$ cat src/rtl/hazard_controller_pkg.sv
// Shared pipeline definitions: hazard FSM state encodings, default widths
// and the bundled hazard control word used by the decoder and later stages.
package hazard_controller_pkg;

  localparam logic [1:0] ST_RUN        = 2'b00;
  localparam logic [1:0] ST_LOAD_STALL = 2'b01;
  localparam logic [1:0] ST_FLUSH      = 2'b10;
  localparam logic [1:0] ST_MEM_WAIT   = 2'b11;

  localparam int HZ_AWIDTH = 5;
  localparam int HZ_CWIDTH = 16;

  typedef struct packed {
    logic pc_stall;
    logic ifid_stall;
    logic idex_bubble;
    logic idex_stall;
    logic ifid_flush;
    logic idex_flush;
  } hz_ctrl_t;

  localparam hz_ctrl_t CTRL_NONE       = 6'b000000;
  localparam hz_ctrl_t CTRL_FREEZE     = 6'b110100;
  localparam hz_ctrl_t CTRL_LOAD_USE   = 6'b111000;
  localparam hz_ctrl_t CTRL_FLUSH_BOTH = 6'b000011;
  localparam hz_ctrl_t CTRL_FLUSH_IFID = 6'b000010;

endpackage

$ cat src/rtl/hazard_controller_stall_counter.sv
// Saturating stall-cycle counter; a clear wins over a same-cycle increment.
module hz_stall_counter #(
  parameter int CWIDTH = 16
) (
  input  logic              clk,
  input  logic              rst,
  input  logic              inc,
  input  logic              clr,
  output logic [CWIDTH-1:0] count
);

  always_ff @(posedge clk or posedge rst) begin
    if (rst)
      count <= '0;
    else if (clr)
      count <= '0;
    else if (inc && (count != '1))
      count <= count + CWIDTH'(1);
  end

endmodule

$ cat src/rtl/hazard_controller.sv
// Pipeline hazard controller: load-use stalls, branch flushes and memory
// freezes from a 4-state FSM with combinational (Mealy) control outputs.
module hazard_controller
  import hazard_controller_pkg::*;
#(
  parameter int AWIDTH = HZ_AWIDTH,
  parameter int CWIDTH = HZ_CWIDTH
) (
  input  logic              hz_clk,
  input  logic              hz_rst,
  input  logic              hz_i_id_valid,
  input  logic [AWIDTH-1:0] hz_i_id_rs,
  input  logic [AWIDTH-1:0] hz_i_id_rt,
  input  logic              hz_i_id_uses_rt,
  input  logic              hz_i_ex_memread,
  input  logic [AWIDTH-1:0] hz_i_ex_rd,
  input  logic              hz_i_branch_taken,
  input  logic              hz_i_mem_busy,
  input  logic              hz_i_cnt_clr,
  output logic              hz_o_pc_stall,
  output logic              hz_o_ifid_stall,
  output logic              hz_o_idex_bubble,
  output logic              hz_o_idex_stall,
  output logic              hz_o_ifid_flush,
  output logic              hz_o_idex_flush,
  output logic [1:0]        hz_o_state,
  output logic [CWIDTH-1:0] hz_o_stall_cnt
);

  logic [1:0] state_q;
  logic [1:0] state_d;
  hz_ctrl_t   ctrl;
  logic       load_use;

  // r0 is hard-wired zero, so a load targeting it never creates a dependency
  assign load_use = hz_i_id_valid && hz_i_ex_memread && (hz_i_ex_rd != '0) &&
                    ((hz_i_ex_rd == hz_i_id_rs) ||
                     (hz_i_id_uses_rt && (hz_i_ex_rd == hz_i_id_rt)));

  always_comb begin
    state_d = state_q;
    ctrl    = CTRL_NONE;
    case (state_q)
      ST_RUN, ST_LOAD_STALL: begin
        if (hz_i_mem_busy) begin
          ctrl    = CTRL_FREEZE;
          state_d = ST_MEM_WAIT;
        end else if (hz_i_branch_taken) begin
          ctrl    = CTRL_FLUSH_BOTH;
          state_d = ST_FLUSH;
        end else if (load_use && (state_q == ST_RUN)) begin
          // EX holds the bubble in LOAD_STALL, so only RUN can raise a hazard
          ctrl    = CTRL_LOAD_USE;
          state_d = ST_LOAD_STALL;
        end else begin
          state_d = ST_RUN;
        end
      end
      ST_FLUSH: begin
        if (hz_i_mem_busy) begin
          ctrl    = CTRL_FREEZE;
          state_d = ST_MEM_WAIT;
        end else begin
          ctrl    = CTRL_FLUSH_IFID;
          state_d = ST_RUN;
        end
      end
      default: begin
        if (hz_i_mem_busy) begin
          ctrl    = CTRL_FREEZE;
          state_d = ST_MEM_WAIT;
        end else begin
          state_d = ST_RUN;
        end
      end
    endcase
    // Control must drop the instant reset asserts, not at the next edge
    if (hz_rst)
      ctrl = CTRL_NONE;
  end

  always_ff @(posedge hz_clk or posedge hz_rst) begin
    if (hz_rst)
      state_q <= ST_RUN;
    else
      state_q <= state_d;
  end

  assign hz_o_pc_stall    = ctrl.pc_stall;
  assign hz_o_ifid_stall  = ctrl.ifid_stall;
  assign hz_o_idex_bubble = ctrl.idex_bubble;
  assign hz_o_idex_stall  = ctrl.idex_stall;
  assign hz_o_ifid_flush  = ctrl.ifid_flush;
  assign hz_o_idex_flush  = ctrl.idex_flush;
  assign hz_o_state       = state_q;

  hz_stall_counter #(
    .CWIDTH (CWIDTH)
  ) u_stall_counter (
    .clk   (hz_clk),
    .rst   (hz_rst),
    .inc   (ctrl.pc_stall),
    .clr   (hz_i_cnt_clr),
    .count (hz_o_stall_cnt)
  );

endmodule
$ cat config.mk
export PLATFORM = ihp-sg13g2
export DESIGN_NAME = hazard_controller
export DESIGN_NICKNAME = d
export VERILOG_FILES = /design/src/rtl/hazard_controller_pkg.sv /design/src/rtl/hazard_controller_stall_counter.sv /design/src/rtl/hazard_controller.sv
export SDC_FILE = /design/constraint.sdc
export NUM_CORES = 1
export LEC_CHECK = 0
export ABC_AREA = 1
export BUFFER_PORTS_ARGS = -buffer_cell sg13g2_buf_2
export CAP_MARGIN = 20
export CORE_MARGIN = 17
export CORE_UTILIZATION = 40
export DETAILED_ROUTE_END_ITERATION = 16
export PLACE_DENSITY = 0.67
export SLEW_MARGIN = 25
export SYNTH_ARGS = -nofsm -noshare
export SYNTH_HDL_FRONTEND = slang
export SYNTH_SLANG_ARGS = --single-unit
$ cat constraint.sdc
create_clock -name hz_clk -period 1.5 [get_ports hz_clk]
set_input_delay 0.3 -clock hz_clk [delete_from_list [all_inputs] [get_ports hz_clk]]
set_output_delay 0.3 -clock hz_clk [all_outputs]
set_load 0.01 [all_outputs]
-- After elaboration in Yosys (flattened, before gate mapping)
Cells that the tools add are included.
- flip-flop bits (word level): 18
- output and inout bits: 24
- logic and storage cells: 33
- bits of input ports: 23
- equal/unequal tests: 5
- muxes and demuxes: 14
- add/sub/neg operators: 1
- reductions and logical operators: 11
- operators by type and width (operator ; count):
    $mux W6 ; 6
    $mux W16 ; 2
    $add A16 B1 Y16 const B ; 1
    $ne A16 B16 Y1 const B ; 1
    $pmux W6 S2 ; 1
    $eq A5 B5 Y1 ; 2
    $mux W2 ; 4
    $logic_and A1 B1 Y1 ; 6
    $reduce_bool A5 Y1 ; 1
    $eq A2 B1 Y1 const B ; 1
    $eq A2 B2 Y1 const B ; 1
    $logic_not A2 Y1 ; 1
    $reduce_bool A2 Y1 ; 1
    $reduce_or A2 Y1 ; 1
    $logic_or A1 B1 Y1 ; 1
    $mux W1 ; 1

-- Depth between registers and ports, before layout
Gate-level depths: netlist of run 1.
- depth after elaboration: 13
- gate-level depth with buffers: 12

-- Modules after synthesis
From an unflattened synthesis of run 1, not the netlist that was laid out.
- cell total of the unflattened synthesis: 183
- area total of the unflattened synthesis: 2226.3 µm²
- modules (own cells, without submodules) (module ; cells each ; area an instance (µm²) ; instances ; sequential area each (µm²)):
    hz_stall_counter ; 128 ; 1689.2 ; 1 ; 783.8
    hazard_controller ; 55 ; 537.1 ; 1 ; 98.0

-- Worst setup path before layout of run 1
OpenSTA, ideal clock, no wires.
- kind: register to register
- from: register u_stall_counter.count[0]
- to: register u_stall_counter.count[14]
- arrival: 1513 ps
- path slack: -132 ps
- cell stages (with the launch flop): 13
- required time: 1381 ps
- library setup time: 119 ps
- path through: dfrbpq_1 > nand2_2 > nor3_2 > nand4_1 > nor3_2 > nand4_1 > nor3_2 > nand3_1 > nand2_2 > nand2_2 > buf_4 > nand2_1 > nand2_1
- cells in the longest elaborated chain, start to end: 3
- RTL lines (what ; line ; source):
    from (decl) ; hazard_controller_stall_counter.sv:9 ; output logic [CWIDTH-1:0] count
    from (signal assigned) ; hazard_controller_stall_counter.sv:18 ; count <= count + CWIDTH'(1);
    $add A16 B1 Y16 / $ne A16 B16 Y1 (equally long branches) ; hazard_controller_stall_counter.sv:18, hazard_controller_stall_counter.sv:17 ;
    $mux W16 / $logic_and A1 B1 Y1 (equally long branches) ; hazard_controller_stall_counter.sv:17 ; else if (inc && (count != '1))
    $mux W16 / $reduce_bool A2 Y1 (equally long branches) ; -- ;
Several ways; a longest one is shown, not always the timed one. The select of a mux whose other input is x is not followed.
A chain may end at the register's enable or synchronous reset.

-- Worst setup path in the final report of run 1
- from: register u_stall_counter.count[1]
- to: register u_stall_counter.count[14]
The elaborated chain is that of the path after synthesis.

==> results.cfg, run 1 <==
[status]
status = finished with violations
violations = setup timing

[die]
fp.dieW_um = 108
die_h_um = 108
initial_utilization = 0.436
pin_count = 47
core_area_um2 = 4960
tapCellCount = 0
die-area_um2 = 11600
num_rows = 18

[cts]
cts_hold_buf = 0
htreeDepth = 2
cts_buffers = 5
clock_latency_ps = 190
cts_sinks = 18
cts_tree = built
cts.path.max_buffers = 2
clockRootBuffer = buf_4
cts.clk_slew.worst_paths_ps = 50

[drt]
wire_per_inst_um = 21.0
ant_nets = 0
drtPass1Iterations = 4
vias_per_cell = 5.23
wirelength_mm = 5.39
drc = 0
num_vias = 1345
drtIter0Drc = 53

[setup_path]
critical_path_class = register to register
start_kind = register
r2r_end = u_stall_counter.count[14]
cpMostUsedCell = nand2_2
r2r-start = u_stall_counter.count[1]
endpoint = u_stall_counter.count[14]
cp.depth = 13
critPathTopFamily = simple AND/OR/NAND/NOR gates
reg2reg_slack_ps = -30
reg2reg_depth = 13
end_kind = register
worstPathCellList = nand2_2 -> nor3_2 -> nand4_1 -> buf_2 -> nor3_2 -> nand4_1 -> nor3_2 -> nand3_1 -> nand2_2 -> nand2_2 -> buf_8 -> nand2_2 -> nand2_1
cp_num_buf_inv = 2
slowest_delay_ps = 190
startpoint = u_stall_counter.count[1]
slowest_stage = dfrbpq_2
worstPathArrival_ps = 1600
cp_max_fo = 8
required_ps = 1570

[finish]
layout-drive-gt1-share = 0.362
nets = 279
final_cell_mix = buf_2 (46), buf_1 (30), nor2_1 (23), inv_1 (22)
final_common_cell = buf_2
syn_to_final_growth_pct = 43.4
n_antenna_cell = 0

[worst_hold_path]
hold_class = register to register
holdCritStartpoint = u_stall_counter.count[15]

[yosys]
avgSynthCellArea_um2 = 12.5
synth_cell_type_count = 21
synth_seq_area_share = 0.408
synthFlopType = dfrbpq_1
synth-seq-cells = 18
synth_area_um2 = 2160
ys_warn_count = 1
syn_nets = 196
syn_inst = 173

[sta]
drv_fanout = 0
slew_headroom = 0.901
setup_tns_ps = -280
finalCritPeriodShare = 1.02
worst_pin_slew_ps = 249
finalCriticalPeriod_ps = 1530
rsz0062_at_grt = true
hold_viol_final = 0
fin_skew_ps = 6.27
fin_ws_ps = -28.7
fmax_mhz = 654
maxSlewViolCount = 0
setup_viol = 15

[flow_run]
drv_cap = 0

[global_route]
antenna_found_initial = 0
grt_max_degree = 9
track_usage = 0.0641
overflow = 0
grt_pass1_wl_mm = 8.10
grt_pass1_vias = 1307

[placed_design]
place_hpwl_mm = 4.11
gp_congestion = 0.548
portBuffers = 46

[pwr]
leakagePower_nw = 127
ir_drop_mv = 3.93
finalPower_mw = 1.05
p_per_area_nw_per_um2 = 339
==> synth_stat cells (all sizes together) (2+ instances only) <==
cell type | n | area, um^2
a21oi | 3 | 27.2
buf | 5 | 45.4
nor4 | 2 | 21.8
o21ai | 4 | 36.3
nand4 | 5 | 54.4
inv | 24 | 131
a22oi | 2 | 21.7
nand2 | 38 | 287
dfrbpq | 18 | 882
nand3 | 19 | 172
nor3 | 20 | 203
nor2b | 3 | 27.2
xor2 | 3 | 43.5
nor2 | 24 | 174
==> stage by stage <==
step                cell area [um^2]  cells  utilization  hold WS [ps]  setup WS, ps
floorplan                       2170    173            -           297         -91.5
global placement                2770    241        0.558           289          9.41
detailed placement              2770    241        0.558           293         -50.4
CTS                             2960    256        0.597           308         -4.32
global route                    3100    257        0.625           320          -163
finish                          3100    257        0.625           307         -28.7
==> worst register-to-register path, delay by kind of cell (launching register included) <==
kind / cells / stage delay (ps)
buffers and inverters: 2 / 230
flip-flops: 1 / 190
AND/OR/NAND/NOR: 11 / 990
==> state kept, by name, indices dropped and copies added, names as in the netlist <==
signal                 count
hz_o_state                 2
u_stall_counter.count     16
==> final cells by class <==
| cell class | instances | area [um^2] |
|---|---|---|
| clock inverter | 2 | 10.9 |
| sequential | 18 | 887 |
| timing repair buffer | 81 | 773 |
| fill | 315 | 1860 |
| clock buffer | 6 | 79.8 |
| multi-input combinational | 126 | 1210 |
| inverter | 24 | 138 |
==> cells by family after synthesis <==
kind of cell,share of synthesized area
AOI/OAI and AO/OA,0.0394
DFF,0.408
xor gates and xnor gates,0.0268
buffers and inverters,0.0814
and+or+nand+nor,0.445
==> routing by layer <==
layer,vias to the layer above,part of all wire,wire length (um),global-route usage
Metal1,741,-,-,-
Metal2,582,0.60,3240,0.180
Metal3,22,0.36,1960,0.0863
Metal4,0,0.035,187,0.00256
Metal5,-,0,0,0
==> where the power goes <==
part	total, mW	internal, mW	switching [mW]
clock network	0.261	0.134	0.127
registers	0.660	0.657	0.00344
logic	0.129	0.0606	0.0684
total	1.05	0.852	0.199
==> worst min-delay path by stage <==
stage,slack [ps],to,cells past startpoint
after detailed placement,290,u_stall_counter.count[15],2
after floorplan,300,u_stall_counter.count[15],2
final,310,u_stall_counter.count[15],2
after global routing,320,u_stall_counter.count[15],2
after CTS,310,u_stall_counter.count[15],2
after global placement,290,u_stall_counter.count[15],2
==> timing repair <==
item                       4_1_cts  5_1_grt
resized for setup               12       21
hold endpoints to repair         0        0
pin swaps                        0        8
setup buffers                    7        1
setup endpoints to repair       17       19
Power figures use the tool's default switching activity.
==> inputs of run 2 (changes only) <==
Settings changed: SKIP_LAST_GASP from default to 1.
==> results.cfg, run 2 (synthesized netlist as in run 1, its figures left out) <==
[die]
die_h_um = 108
core_area_um2 = 4960
initial_utilization = 0.436
pin_count = 47
die-area_um2 = 11600
tapCellCount = 0
num_rows = 18
fp.dieW_um = 108

[setup_path]
worstPathArrival_ps = 1600
start_kind = register
reg2reg_slack_ps = -30
cp_max_fo = 8
required_ps = 1570
critical_path_class = register to register
end_kind = register

[drt]
drtIter0Drc = 53
ant_nets = 0
vias_per_cell = 5.23
drtPass1Iterations = 4
drc = 0
wl_metal2_mm = 3.24
wl_metal4_um = 186
wirelength_mm = 5.39
wire_per_inst_um = 21.0
num_vias = 1345
metal3_length_mm = 1.96

[global_route]
grt_max_degree = 9
track_usage = 0.0642
overflow = 0
antenna_found_initial = 0
grt_pass1_wl_mm = 8.11
grt_pass1_vias = 1312

[cts]
htreeDepth = 2
clockRootBuffer = buf_4
cts_hold_buf = 0
cts_sinks = 18
cts.clk_slew.worst_paths_ps = 50
cts_buffers = 5
cts_tree = built
cts.path.max_buffers = 2
clock_latency_ps = 190

[finish]
nets = 279
seq_area_um2 = 887
layout-drive-gt1-share = 0.358
largest_register_ffs = 16
n_antenna_cell = 0
largest_register = u_stall_counter.count
final_area_um2 = 3100
final_cell_mix = buf_2 (46), buf_1 (30), nor2_1 (23), inv_1 (22), nand2_1 (20)
multi_input_area_um2 = 1210
final_common_cell = buf_2
syn_to_final_growth_pct = 43.2
final_cells = 257
fill_cells = 316

[sta]
holdWs_ps = 307
fin_skew_ps = 6.27
fmax_mhz = 654
worst_pin_slew_ps = 249
finalCritPeriodShare = 1.02
finalCriticalPeriod_ps = 1530
slew_headroom = 0.901
maxSlewViolCount = 0
rsz0062_at_grt = true
fin_ws_ps = -28.7
setup_viol = 15
drv_fanout = 0
hold_viol_final = 0

[placed_design]
place_hpwl_mm = 4.11
dp.cells = 241
place_area_um2 = 2770
portBuffers = 46
gp_congestion = 0.548
pre_cts_ws_ps = -50.4

[worst_hold_path]
hold_class = register to register

[pwr]
leakagePower_nw = 127
internal-power_mw = 0.852
ir_drop_mv = 3.93
p_per_area_nw_per_um2 = 339
p_clk_frac = 0.249
p_comb_frac = 0.123
p_sw_mw = 0.199
swShare = 0.189
seq_power_share = 0.628

[flow_run]
drv_cap = 0

[status]
status = finished with violations
violations = setup timing
==> run 2: cell types whose count changed in the layout (fill, tap and decap cells not counted) <==
cell	previous run	this run
nand2_2	19	18
nand2_1	19	20
==> run 2: worst paths after layout <==
| path | start | depth (start not counted) | end |
|---|---|---|---|
| max in group asynchronous | hz_rst | 3 | u_stall_counter.count[14] |
| setup / recovery | u_stall_counter.count[1] | 13 | u_stall_counter.count[14] |
| hold / removal | u_stall_counter.count[15] | 2 | u_stall_counter.count[15] |
| min in group asynchronous | hz_rst | 2 | hz_o_state[0] |
| hold reg to reg | u_stall_counter.count[15] | 2 | u_stall_counter.count[15] |
| setup reg to reg | u_stall_counter.count[1] | 13 | u_stall_counter.count[14] |
==> run 2: cell type report <==
type,instances,share of cell area
clock buffer,6,0.0258
clock inverter,2,0.00351
inverter,24,0.0445
multi-input combinational,126,0.390
sequential,18,0.286
timing repair buffer,81,0.250
==> run 2: metal layers <==
layer   vias to the layer above  global-route usage  part of all wire
Metal3                       22              0.0866              0.36
Metal5                        -                   0                 0
Metal4                        0             0.00256             0.035
Metal1                      741                   -                 -
Metal2                      582               0.180              0.60
==> run 2: critical path: stages (launching register included) <==
cell and delay (ps):
dfrbpq_2 190, nand2_2 60, nor3_2 90, nand4_1 110, buf_2 120, nor3_2 90
nand4_1 170, nor3_2 110, nand3_1 140, nand2_2 70, nand2_2 80, buf_8 110
nand2_2 30, nand2_1 40
==> run 2: per-stage QoR <==
| stage | power [mW] | util | TNS (ps) |
|---|---|---|---|
| 2_1_floorplan | 0.719 | - | -986 |
| 3_3_place_gp | 0.777 | 0.558 | 0 |
| 3_5_place_dp | 0.780 | 0.558 | -545 |
| 4_1_cts | 1.04 | 0.596 | -20.6 |
| 5_1_grt | 1.09 | 0.624 | -2490 |
| 6_report | 1.05 | 0.624 | -285 |
==> run 2: power by group through the flow <==
| stage | Clock, mW | Sequential [mW] | Combinational [mW] |
|---|---|---|---|
| CTS | 0.267 | 0.660 | 0.116 |
| global route | 0.287 | 0.660 | 0.142 |
| detailed placement | 0 | 0.668 | 0.112 |
| floorplan | 0 | 0.672 | 0.0474 |
| global placement | 0 | 0.668 | 0.109 |
| finish | 0.261 | 0.660 | 0.129 |
==> run 2: repair_timing <==
item / in CTS / in global routing
endpoints found under the setup margin: 17 / 19
setup buffers: 7 / 1
hold endpoints to repair: 0 / 0
pin swaps: 0 / 8
gates resized for setup: 11 / 21
==> inputs of run 3 (changes only) <==
Settings changed: SKIP_CTS_REPAIR_TIMING from default to 1, TNS_END_PERCENT from default to 20.
==> results.cfg, run 3 (synthesized netlist as in run 1, its figures left out) <==
[setup_path]
worstPathArrival_ps = 1600
required_ps = 1570
r2r-start = u_stall_counter.count[2]
end_kind = register
cp_max_fo = 7
start_kind = register
reg2reg_depth = 11
reg2reg_slack_ps = -30
r2r_end = u_stall_counter.count[1]
critical_path_class = register to register

[drt]
metal3_length_mm = 1.90
wl_metal2_mm = 3.10
vias_per_cell = 5.31
ant_nets = 0
drtPass1Iterations = 4
drc = 0
wl_metal4_um = 97
wire_per_inst_um = 20.2
num_vias = 1337
drtIter0Drc = 69
wirelength_mm = 5.10

[placed_design]
gp_congestion = 0.548
dp.cells = 241
place_hpwl_mm = 4.11
portBuffers = 46
pre_cts_ws_ps = -50.4

[finish]
nets = 274
final_cells = 252
final_cell_mix = buf_2 (47), nand2_1 (32), buf_1 (27), inv_1 (26), nor2_1 (24)
largest_register = u_stall_counter.count
n_antenna_cell = 0
final_common_cell = buf_2
layout-drive-gt1-share = 0.266
fill_cells = 319
multi_input_area_um2 = 1120
syn_to_final_growth_pct = 34.1
seq_area_um2 = 887
largest_register_ffs = 16
post-route-util = 0.584

[worst_hold_path]
holdCritStartpoint = u_stall_counter.count[15]
holdPathStages = 2
hold_path_end = u_stall_counter.count[15]
hold_class = register to register

[cts]
cts.path.max_buffers = 2
cts.clk_slew.worst_paths_ps = 50
cts_tree = built
cts_buffers = 5
clock_latency_ps = 190
cts_sinks = 18
clockRootBuffer = buf_4
htreeDepth = 2

[pwr]
p_per_area_nw_per_um2 = 357
ir_drop_mv = 2.25
leakagePower_nw = 137

[sta]
fin_skew_ps = 3.97
hold_viol_final = 0
fmax_mhz = 653
finalCriticalPeriod_ps = 1530
drv_fanout = 0
holdWs_ps = 306
maxSlewViolCount = 0
slew_headroom = 0.907
fin_ws_ps = -31.0
worst_pin_slew_ps = 234
rsz0062_at_grt = true
finalCritPeriodShare = 1.02
setup_viol = 14

[status]
status = finished with violations
violations = setup timing

[die]
core_area_um2 = 4960
pin_count = 47
die_h_um = 108
num_rows = 18
initial_utilization = 0.436
tapCellCount = 0
die-area_um2 = 11600
fp.dieW_um = 108

[global_route]
grt_pass1_wl_mm = 8.06
antenna_found_initial = 0
grt_pass1_vias = 1306
track_usage = 0.0642
grt_max_degree = 9
overflow = 0

[flow_run]
drv_cap = 0
-- run 3: changes by cell type in the layout (fill, tap and decap cells not counted), moves of 3 or more --
cell	delta
buf_1	-3
inv_1	+4
nand2_1	+12
inv_2	-4
nand2_2	-12
-- run 3: worst max path at each step --
stage	start	to	slack (ps)
global route	u_stall_counter.count[1]	u_stall_counter.count[1]	-180
global placement	hz_i_ex_rd[2]	u_stall_counter.count[8]	9
CTS	u_stall_counter.count[2]	u_stall_counter.count[1]	-60
floorplan	u_stall_counter.count[1]	u_stall_counter.count[14]	-90
detailed placement	hz_i_ex_rd[2]	u_stall_counter.count[1]	-50
finish	u_stall_counter.count[2]	u_stall_counter.count[1]	-30
-- run 3: power breakdown --
| part | total (mW) | switching (mW) | internal [mW] |
|---|---|---|---|
| registers | 0.660 | 0.00332 | 0.657 |
| clock network | 0.262 | 0.128 | 0.134 |
| logic | 0.114 | 0.0621 | 0.0515 |
| total | 1.04 | 0.193 | 0.843 |
-- run 3: per-stage QoR --
| step | power, mW | TNS [ps] | cell area (um^2) |
|---|---|---|---|
| 2_1_floorplan | 0.719 | -986 | 2170 |
| 3_3_place_gp | 0.777 | 0 | 2770 |
| 3_5_place_dp | 0.780 | -545 | 2770 |
| 4_1_cts | 1.04 | -688 | 2860 |
| 5_1_grt | 1.07 | -2920 | 2900 |
| 6_report | 1.04 | -144 | 2900 |
-- run 3: layout make-up --
| cell class | count | share of cell area |
|---|---|---|
| flip-flops and latches | 18 | 0.306 |
| inverters | 24 | 0.0450 |
| clock inverters | 2 | 0.00375 |
| clock buffers | 6 | 0.0275 |
| multi-input cells | 126 | 0.385 |
| repair buffers | 76 | 0.233 |
-- run 3: worst max-delay path, cell delays in order, from the launching register on --
cell	delay, ps
dfrbpq_2	190
inv_1	50
nor3_2	110
nand4_1	180
nor3_2	130
nand4_1	170
nor3_2	110
nand3_1	120
nand2_2	70
buf_2	130
nand3_1	100
nand2_1	50
-- run 3: metal layers --
| layer | vias up | share of wire | GRT usage |
|---|---|---|---|
| Metal1 | 731 | - | - |
| Metal2 | 588 | 0.61 | 0.179 |
| Metal3 | 18 | 0.37 | 0.0870 |
| Metal4 | 0 | 0.019 | 0.00256 |
| Metal5 | - | 0 | 0 |
